File: config.mk
export PLATFORM = ihp-sg13g2
export DESIGN_NAME = c_enc_flat
export DESIGN_NICKNAME = d
export VERILOG_FILES = /design/src/rtl/c_enc_if.sv /design/src/rtl/c_enc.sv /design/src/flat_wrapper.sv
export SDC_FILE = /design/constraint.sdc
export NUM_CORES = 1
export LEC_CHECK = 0
export ABC_CLOCK_PERIOD_IN_PS = 800
export BUFFER_PORTS_ARGS = -buffer_cell sg13g2_buf_1
export CELL_PAD_IN_SITES_DETAIL_PLACEMENT = 0
export CELL_PAD_IN_SITES_GLOBAL_PLACEMENT = 1
export CORE_MARGIN = 24
export CORE_UTILIZATION = 38
export DETAILED_ROUTE_END_ITERATION = 7
export PLACE_DENSITY_LB_ADDON = 0.1
export RECOVER_POWER = 50
export SKIP_CTS_REPAIR_TIMING = 1
export SLEW_MARGIN = 20
export SYNTH_ARGS = -nofsm -noshare
export SYNTH_HDL_FRONTEND = slang
export SYNTH_SLANG_ARGS = --single-unit
File: constraint.sdc
create_clock -name clk -period 0.8 [get_ports clk]
set_input_delay 0 -clock clk [delete_from_list [all_inputs] [get_ports clk]]
set_output_delay 0 -clock clk [all_outputs]
set_load 0.01 [all_outputs]
File: src/rtl/c_enc_if.sv
// Handshake bundle for c_enc: count command in, registered unary-code beat out.
// Sized by W, so the count field is $clog2(W) bits wide.
interface c_enc_if #(
    parameter int W = 16
) ();
    localparam int CW = $clog2(W);

    logic          i_in_vld;
    logic [CW-1:0] i_in_n;
    logic          i_in_compliment;
    logic          i_in_ramp;
    logic          o_in_rdy;
    logic          o_out_vld;
    logic [W-1:0]  o_out_x;
    logic          o_out_compliment;
    logic          o_out_last;
    logic          o_out_err;
    logic          i_out_rdy;

    modport master (
        output i_in_vld, i_in_n, i_in_compliment, i_in_ramp, i_out_rdy,
        input  o_in_rdy, o_out_vld, o_out_x, o_out_compliment, o_out_last, o_out_err
    );

    modport slave (
        input  i_in_vld, i_in_n, i_in_compliment, i_in_ramp, i_out_rdy,
        output o_in_rdy, o_out_vld, o_out_x, o_out_compliment, o_out_last, o_out_err
    );
endinterface

File: src/rtl/c_enc.sv
// Binary count to W-bit unary/thermometer code, optionally complemented; ramp mode under C_ENC_RAMP_EN.
// Latency: one cycle, accepted command appears on the registered output beat the next cycle.
// Backpressure: output beat holds while o_out_vld & !i_out_rdy; o_in_rdy drops while held or ramping.
module c_enc #(
    parameter int W                     = 16,
    parameter int P_ADMIT_COMPLIMENT_EN = 1
) (
    input  logic   clk,
    input  logic   rst,
    c_enc_if.slave bus
);
    localparam int CW      = $clog2(W);
    localparam bit CMPL_EN = (P_ADMIT_COMPLIMENT_EN != 0);

    generate
        if (W < 2) begin : g_bad_w
            $error("c_enc: W must be >= 2");
        end
    endgenerate

`ifdef C_ENC_RAMP_EN
    typedef enum logic {IDLE, RAMP} state_t;
`else
    typedef enum logic {IDLE} state_t;
`endif

    state_t state;
    logic   out_fire;
    logic   in_acc;
    logic   in_err;
    logic   in_cmpl;

    function automatic logic [W-1:0] thermo(input logic [CW-1:0] n, input logic inv);
        logic [W-1:0] c;
        for (int i = 0; i < W; i++) c[i] = (i < int'(n));
        return inv ? ~c : c;
    endfunction

    assign out_fire     = bus.o_out_vld & bus.i_out_rdy;
    assign bus.o_in_rdy = (state == IDLE) & (!bus.o_out_vld | bus.i_out_rdy);
    assign in_acc       = bus.i_in_vld & bus.o_in_rdy;
    // Only reachable when W is not a power of two.
    assign in_err       = {1'b0, bus.i_in_n} >= (CW+1)'(W);
    assign in_cmpl      = CMPL_EN & bus.i_in_compliment;

`ifdef C_ENC_RAMP_EN
    logic [CW-1:0] k;
    logic [CW-1:0] k_nxt;
    logic [CW-1:0] n_tgt;
    logic          cmpl_q;
    logic          start_ramp;

    assign k_nxt      = k + CW'(1);
    assign start_ramp = bus.i_in_ramp & (bus.i_in_n != '0) & !in_err;
`else
    logic unused_ramp;
    assign unused_ramp = bus.i_in_ramp;
`endif

    always_ff @(posedge clk) begin
        if (rst) begin
            state                <= IDLE;
            bus.o_out_vld        <= 1'b0;
            bus.o_out_x          <= '0;
            bus.o_out_compliment <= 1'b0;
            bus.o_out_last       <= 1'b0;
            bus.o_out_err        <= 1'b0;
`ifdef C_ENC_RAMP_EN
            k                    <= '0;
            n_tgt                <= '0;
            cmpl_q               <= 1'b0;
`endif
        end else begin
            case (state)
                IDLE: begin
                    if (in_acc) begin
                        bus.o_out_vld <= 1'b1;
                        if (in_err) begin
                            bus.o_out_x          <= '0;
                            bus.o_out_compliment <= 1'b0;
                            bus.o_out_last       <= 1'b1;
                            bus.o_out_err        <= 1'b1;
                        end else begin
                            bus.o_out_compliment <= in_cmpl;
                            bus.o_out_err        <= 1'b0;
`ifdef C_ENC_RAMP_EN
                            // A zero-length ramp is just the single k=0 beat.
                            if (start_ramp) begin
                                bus.o_out_x    <= thermo('0, in_cmpl);
                                bus.o_out_last <= 1'b0;
                                k              <= '0;
                                n_tgt          <= bus.i_in_n;
                                cmpl_q         <= in_cmpl;
                                state          <= RAMP;
                            end else begin
                                bus.o_out_x    <= thermo(bus.i_in_ramp ? '0 : bus.i_in_n, in_cmpl);
                                bus.o_out_last <= 1'b1;
                            end
`else
                            bus.o_out_x    <= thermo(bus.i_in_n, in_cmpl);
                            bus.o_out_last <= 1'b1;
`endif
                        end
                    end else if (out_fire) begin
                        bus.o_out_vld <= 1'b0;
                    end
                end
`ifdef C_ENC_RAMP_EN
                RAMP: begin
                    if (out_fire) begin
                        k              <= k_nxt;
                        bus.o_out_x    <= thermo(k_nxt, cmpl_q);
                        bus.o_out_last <= (k_nxt == n_tgt);
                        if (k_nxt == n_tgt) state <= IDLE;
                    end
                end
`endif
                default: state <= IDLE;
            endcase
        end
    end
endmodule
File: src/flat_wrapper.sv
// flat-port wrapper written by rule: the top's interface ports become plain ports
module c_enc_flat 
#(
    parameter int W                     = 16,
    parameter int P_ADMIT_COMPLIMENT_EN = 1
)
  (clk, rst, bus_i_in_vld, bus_i_in_n, bus_i_in_compliment, bus_i_in_ramp, bus_i_out_rdy, bus_o_in_rdy, bus_o_out_vld, bus_o_out_x, bus_o_out_compliment, bus_o_out_last, bus_o_out_err);
  c_enc_if #(.W(W)) bus_i ();
  input  logic clk;
  input  logic rst;
  input wire logic [$bits(bus_i.i_in_vld)-1:0] bus_i_in_vld;
  input wire logic [$bits(bus_i.i_in_n)-1:0] bus_i_in_n;
  input wire logic [$bits(bus_i.i_in_compliment)-1:0] bus_i_in_compliment;
  input wire logic [$bits(bus_i.i_in_ramp)-1:0] bus_i_in_ramp;
  input wire logic [$bits(bus_i.i_out_rdy)-1:0] bus_i_out_rdy;
  output wire logic [$bits(bus_i.o_in_rdy)-1:0] bus_o_in_rdy;
  output wire logic [$bits(bus_i.o_out_vld)-1:0] bus_o_out_vld;
  output wire logic [$bits(bus_i.o_out_x)-1:0] bus_o_out_x;
  output wire logic [$bits(bus_i.o_out_compliment)-1:0] bus_o_out_compliment;
  output wire logic [$bits(bus_i.o_out_last)-1:0] bus_o_out_last;
  output wire logic [$bits(bus_i.o_out_err)-1:0] bus_o_out_err;
  assign bus_i.i_in_vld = bus_i_in_vld;
  assign bus_i.i_in_n = bus_i_in_n;
  assign bus_i.i_in_compliment = bus_i_in_compliment;
  assign bus_i.i_in_ramp = bus_i_in_ramp;
  assign bus_i.i_out_rdy = bus_i_out_rdy;
  assign bus_o_in_rdy = bus_i.o_in_rdy;
  assign bus_o_out_vld = bus_i.o_out_vld;
  assign bus_o_out_x = bus_i.o_out_x;
  assign bus_o_out_compliment = bus_i.o_out_compliment;
  assign bus_o_out_last = bus_i.o_out_last;
  assign bus_o_out_err = bus_i.o_out_err;
  c_enc #(.W(W), .P_ADMIT_COMPLIMENT_EN(P_ADMIT_COMPLIMENT_EN)) u_core (.clk(clk), .rst(rst), .bus(bus_i));
endmodule
==> impl_metrics.csv, run 1 <==
group,metric,value,unit
status,status,"completed",
global_route,gr-total-overflow,0,
global_route,grt_use_total,3.62,%
worst_setup_path,r2r-end,"u_core.bus.o_out_x[2]",
floorplanning,die_w,121,um
worst_setup_path,cp-end-kind,"flip-flop",
timing,drv_slew,0,
job,maxCapViolCount,0,
final_layout,area_growth,15.6,%
final_layout,diodes,0,
logic_synthesis,synthTopCellsByCount,"dfrbpq_1, o21ai_1, a21oi_1, xnor2_1, nand3_1",
timing,fanout_violations,0,
place,placed_cells,162,
clock_tree,clock_sinks,18,
floorplanning,die_height,121,um
final_layout,final_nets,180,
global_route,grt_pass1_vias,933,
logic_synthesis,synth_area_leader_cell,"dfrbpq_1",
logic_synthesis,yosys.area.top_type_share,44.0,%
final_layout,fillers,327,
floorplanning,initial_core_util,40.6,%
final_layout,seq_area,884,um2
global_route,grt_max_degree,9,
worst_setup_path,path_cells,"nand2b_2 > and2_2 > buf_1 > nand2_2 > o21ai_1",
place,gp_congestion,0.485,
timing,max_slew_margin,91.5,%
power,ir_worst_vdd,4.32,mV
worst_hold_path,hp-start,"bus_i_in_vld",
logic_synthesis,synth_area_leaders,"dfrbpq_1, xnor2_1, buf_8",
detailed_routing,vias,820,
worst_setup_path,critPathMaxFanout,5,
final_layout,post-route-util,46.9,%
final_layout,multi_input_area,826,um2
logic_synthesis,ys_seq_area_share,44.0,%
place,numPortBuffers,28,
worst_setup_path,slowest_delay,0.19,ns
detailed_routing,dr.pass1.iters,4,
power,powerDensity,880,nW/um2
timing,setup_viol,0,
floorplanning,pin_count,31,
final_layout,final_area,2320,um2
worst_setup_path,critPathLaunchType,"flip-flop",
place,hpwl,2850,um
logic_synthesis,netlist_area,2000,um2
logic_synthesis,ys_types,29,
clock_tree,htree_levels,2,
worst_hold_path,holdPathEnd,"u_core.bus.o_out_vld",
timing,max_freq,1350,MHz
timing,final.period_utilization,92.3,%
worst_hold_path,min_path_cells,3,
global_route,grt_pass1_wl,5570,um
logic_synthesis,avgSynthCellArea,17.4,um2
worst_setup_path,r2r-start,"u_core.bus.o_out_vld",
logic_synthesis,yosysMostFrequentCell,"dfrbpq_1",
logic_synthesis,yosys_register_bits,18,
clock_tree,clk_path_buf_depth,2,
detailed_routing,wl_per_cell,20.3,um
worst_setup_path,arrival,0.80,ns
timing,tightest_slew,0.213,ns
worst_setup_path,crit_required,0.86,ns
detailed_routing,drtIter0Drc,53,
place,place_area,2200,um2
clock_tree,clkTransAtPathRegs,0.04,ns
logic_synthesis,yosys_warnings,1,
floorplanning,rows,18,
power,p_leak,169,nW
timing,worst_clock_skew,0.00443,ns
clock_tree,cts_buffers,5,
global_route,antenna_found_initial,0,
worst_setup_path,reg2reg_depth,5,
clock_tree,cts-root-buf,"buf_4",
floorplanning,fp.coreArea,4930,um2
detailed_routing,drc_errors,0,
detailed_routing,drtAntennaViolNets,0,
clock_tree,cts_tree,"done",
floorplanning,taps,0,
clock_tree,clock_latency,0.19,ns
detailed_routing,vias_per_cell,4.82,
logic_synthesis,syn_inst,115,
floorplanning,die_area,14500,um2
logic_synthesis,synth_top_flop_cell,"dfrbpq_1",
timing,post-route-min-period,0.738,ns
worst_setup_path,crit_type,"reg2reg",
final_layout,drive_gt1_share,18.8,%
detailed_routing,routed_wl,3450,um
final_layout,fin_cells,170,
timing,rsz0062_at_grt,"true",
worst_setup_path,cp_slowest_cell,"dfrbpq_2",
worst_setup_path,r2r_slack,0.06,ns
timing,hold_viol,0,
worst_hold_path,hold_class,"in2reg",
[kinds of logic (layout without fill, tap and decap cells)]
kind of cell / Yosys count / count (layout) / share of synthesized area [%]
flops: 18 / 18 / 44.0
simple gates: 37 / 37 / 18.3
other cells: 2 / 19 / 0.725
buf+inv: 17 / 55 / 14.3
xor+xnor: 13 / 13 / 9.42
compound gates: 28 / 28 / 13.2
[per-layer routing]
| layer | vias to the layer above | GRT usage, % | wire length, um |
|---|---|---|---|
| Metal4 | 0 | 0 | 9 |
| Metal1 | 481 | - | - |
| Metal3 | 4 | 5.89 | 1640 |
| Metal2 | 335 | 8.91 | 1810 |
| Metal5 | - | 0 | 0 |
[layout by cell type (no fill, tap or decap), types with 5 or more instances in the layout]
master and count:
buf_4 7, tiehi 18, dfrbpq_1 17, nand2_1 5
a21oi_1 12, nand3_1 8, xnor2_1 12, nor2_1 5
inv_1 6, buf_1 35, buf_2 5, o21ai_1 14
[area by class of cell]
| type | instances | share of cell area (%) |
|---|---|---|
| tie cells | 19 | 5.96 |
| repair buffers | 43 | 15.2 |
| multi-input cells | 78 | 35.7 |
| clock inverters | 2 | 0.470 |
| flip-flops and latches | 18 | 38.2 |
| clock buffers | 5 | 3.13 |
| inverters | 5 | 1.41 |
[through the flow]
step | TNS (ns) | total power, W | hold WS, ns | worst slack [ns]
after floorplan | 0 | 0.00155 | 0.0850 | 0.0495
after global placement | 0 | 0.00159 | 0.191 | 0.0337
after detailed placement | -0.0136 | 0.00159 | 0.196 | -0.00903
after CTS | -0.0581 | 0.00205 | -0.00394 | -0.0267
after global routing | -0.0454 | 0.00213 | 0.0179 | -0.0270
final | 0 | 0.00204 | 0.0115 | 0.0617
[worst max-delay path: cells and delay by family (launching register included)]
| family | cells | cell delay [ns] |
|---|---|---|
| flops | 1 | 0.19 |
| compound gates | 1 | 0.10 |
| simple gates | 3 | 0.23 |
| buf+inv | 1 | 0.09 |
[registers in the layout, summed over array words and instances, names as in the netlist]
register,cells
u_core.bus.o_out_last,1
u_core.bus.o_out_vld,1
u_core.bus.o_out_x,15
u_core.bus.o_out_compliment,1
[where the power goes]
part	switching (W)	internal (W)
logic	0.000153	0.000114
registers	0.0000189	0.00129
clock network	0.000220	0.000237
total	0.000392	0.00165
[worst max-delay path by stage]
stage,start,to,slack [ns],depth (start not counted)
after floorplan,u_core.bus.o_out_vld,u_core.bus.o_out_x[11],0.05,6
after global placement,u_core.bus.o_out_vld,u_core.bus.o_out_x[12],0.03,5
after detailed placement,u_core.bus.o_out_vld,u_core.bus.o_out_x[12],-0.009,5
after CTS,u_core.bus.o_out_vld,u_core.bus.o_out_x[12],-0.03,5
after global routing,u_core.bus.o_out_vld,u_core.bus.o_out_x[2],-0.03,5
final,u_core.bus.o_out_vld,u_core.bus.o_out_x[2],0.06,5
Note: power is estimated with default switching activity, not from simulation.
==> inputs of run 2 (changes only) <==
--- a/config.mk
+++ b/config.mk
@@ -12,7 +12,7 @@
 export CORE_MARGIN = 24
 export CORE_UTILIZATION = 38
 export DETAILED_ROUTE_END_ITERATION = 7
-export PLACE_DENSITY_LB_ADDON = 0.1
+export PLACE_DENSITY_LB_ADDON = 0.08
 export RECOVER_POWER = 50
 export SKIP_CTS_REPAIR_TIMING = 1
 export SLEW_MARGIN = 20
==> constraint.sdc (replaced) <==
create_clock -name clk -period 0.8 [get_ports clk]
set_input_delay 0.08 -clock clk [delete_from_list [all_inputs] [get_ports clk]]
set_output_delay 0.08 -clock clk [all_outputs]
set_load 0.01 [all_outputs]
==> run 2 against run 1 <==
Effect of this change:
- die area unchanged
- final area up 2.3%
- hold slack better by 0.078 ns
- fmax down 1.6%
- first-iteration DRC count down 57%
- sequential share of layout area down 0.85 points
- via count up 0.98%
==> impl_metrics.csv, run 2 (synthesis results as in run 1) <==
group,metric,value,unit
worst_setup_path,critPathMaxFanout,7,
timing,drv_slew,0,
global_route,grt-busiest-layer,"Metal2",
place,numPortBuffers,28,
floorplanning,rows,18,
final_layout,diodes,0,
global_route,grt_pass1_wl,5380,um
worst_setup_path,critical-path-top-delay-family,"simple AND/OR/NAND/NOR gates",
power,p_leak,170,nW
detailed_routing,vias,828,
worst_setup_path,crit_type,"reg2reg",
timing,fanout_violations,0,
power,ir_worst_vdd,3.93,mV
timing,worst_clock_skew,0.00214,ns
global_route,use_metal3,6.52,%
place,place_ws,-0.0160,ns
timing,post-route-min-period,0.750,ns
final_layout,largest_reg_flops,15,
final_layout,drive_gt1_share,18.7,%
global_route,gr-total-overflow,0,
place,hpwl,2840,um
final_layout,final_nets,181,
floorplanning,pin_count,31,
job,maxCapViolCount,0,
timing,setup_viol,0,
global_route,antenna_found_initial,0,
global_route,grt_use_total,3.52,%
worst_setup_path,path_cells,"nand2b_2 > and2_2 > buf_8 > nand2_2 > o21ai_1",
global_route,grt_use_metal4,0,%
global_route,metal2_usage,7.64,%
floorplanning,die_height,121,um
detailed_routing,wl_per_cell,20.2,um
detailed_routing,drc_errors,0,
final_layout,top_register,"u_core.bus.o_out_x",
floorplanning,die_w,121,um
worst_setup_path,r2r-end,"u_core.bus.o_out_x[2]",
worst_setup_path,arrival,0.81,ns
timing,rsz0062_at_grt,"true",
detailed_routing,drtAntennaViolNets,0,
clock_tree,clock_latency,0.18,ns
worst_hold_path,min_path_cells,3,
timing,tightest_slew,0.210,ns
status,status,"completed",
clock_tree,clock_sinks,18,
worst_setup_path,r2r_slack,0.05,ns
floorplanning,initial_core_util,40.6,%
power,combPwrFrac,13.8,%
global_route,grt_max_degree,9,
global_route,grt_pass1_vias,906,
clock_tree,clkTransAtPathRegs,0.04,ns
worst_setup_path,r2r-start,"u_core.bus.o_out_vld",
clock_tree,cts_buffers,5,
final_layout,final_common_cell,"buf_1",
detailed_routing,dr.pass1.iters,3,
floorplanning,taps,0,
final_layout,layout_common_cells,"buf_1, tiehi, dfrbpq_1",
worst_hold_path,holdPathEnd,"u_core.bus.o_out_vld",
worst_setup_path,cp-end-kind,"flip-flop",
power,p_sw,0.000390,W
power,powerDensity,865,nW/um2
timing,max_freq,1330,MHz
place,gp_congestion,0.498,
detailed_routing,routed_wl,3460,um
final_layout,area_growth,18.2,%
clock_tree,htree_levels,2,
timing,final.period_utilization,93.8,%
power,power_frac_clock,22.0,%
final_layout,fillers,310,
final_layout,final_area,2370,um2
timing,finalWorstSetupSlack,0.0495,ns
worst_setup_path,reg2reg_depth,5,
clock_tree,cts-root-buf,"buf_4",
worst_setup_path,slowest_delay,0.19,ns
worst_setup_path,cp_slowest_cell,"dfrbpq_2",
power,p_int,0.00166,W
power,pwr-share-seq,64.2,%
worst_hold_path,hp-start,"bus_i_in_vld",
worst_setup_path,critPathLaunchType,"flip-flop",
place,place_area,2240,um2
floorplanning,die_area,14500,um2
detailed_routing,vias_per_cell,4.84,
floorplanning,fp.coreArea,4930,um2
clock_tree,cts_tree,"done",
timing,hold_viol,0,
detailed_routing,drtIter0Drc,23,
power,switching_share,19.0,%
clock_tree,clk_path_buf_depth,2,
worst_hold_path,hold_class,"in2reg",
worst_setup_path,path_buf_inv,1,
worst_setup_path,crit_required,0.86,ns
timing,max_slew_margin,91.6,%
run 2: changes by cell type in the layout (fill, tap and decap cells not counted), sizes merged:
cell / change
buf: +1
run 2: power by group through the flow:
stage	sequential [W]	combinational (W)	clock (W)
finish	0.00131	0.000283	0.000450
detailed placement	0.00133	0.000276	0
CTS	0.00131	0.000278	0.000470
global route	0.00132	0.000318	0.000510
global placement	0.00133	0.000276	0
floorplan	0.00134	0.000205	0
run 2: stage by stage:
step	TNS, ns	total power, W	utilization (%)	hold slack [ns]	cells
finish	0	0.00205	48.0	0.0899	171
global route	-0.0705	0.00215	48.0	0.0869	171
CTS	-0.138	0.00206	47.2	0.0689	170
detailed placement	-0.0453	0.00160	45.5	0.270	163
global placement	-0.000648	0.00160	45.5	0.272	163
floorplan	0	0.00155	-	0.180	132
run 2: cell type report:
cell class              count  area [um2]  area share (%)
clock inverters             2        10.9           0.460
flip-flops and latches     18         884            37.3
inverters                   5        32.7            1.38
repair buffers             44         401            16.9
multi-input cells          78         829            35.0
tie cells                  19         138            5.82
clock buffers               5        72.6            3.07
run 2: worst register-to-register path, stage delays in order (launching register included):
cell      delay [ns]
dfrbpq_2        0.19
nand2b_2        0.03
and2_2          0.14
buf_8           0.10
nand2_2         0.07
o21ai_1         0.09
run 2: worst max path at each step:
stage / slack (ns) / start / to / depth (start not counted)
floorplan: 0.05 / u_core.bus.o_out_vld / u_core.bus.o_out_x[11] / 6
global placement: -0.0006 / bus_i_out_rdy / u_core.bus.o_out_x[13] / 6
detailed placement: -0.02 / bus_i_out_rdy / u_core.bus.o_out_x[9] / 6
CTS: -0.03 / u_core.bus.o_out_vld / u_core.bus.o_out_x[9] / 5
global route: -0.02 / u_core.bus.o_out_vld / u_core.bus.o_out_x[13] / 5
finish: 0.05 / u_core.bus.o_out_vld / u_core.bus.o_out_x[2] / 5
run 2: per-layer routing:
layer	wire, um	vias to the layer above
Metal3	1740	4
Metal5	0	-
Metal4	20	0
Metal2	1700	341
Metal1	-	483
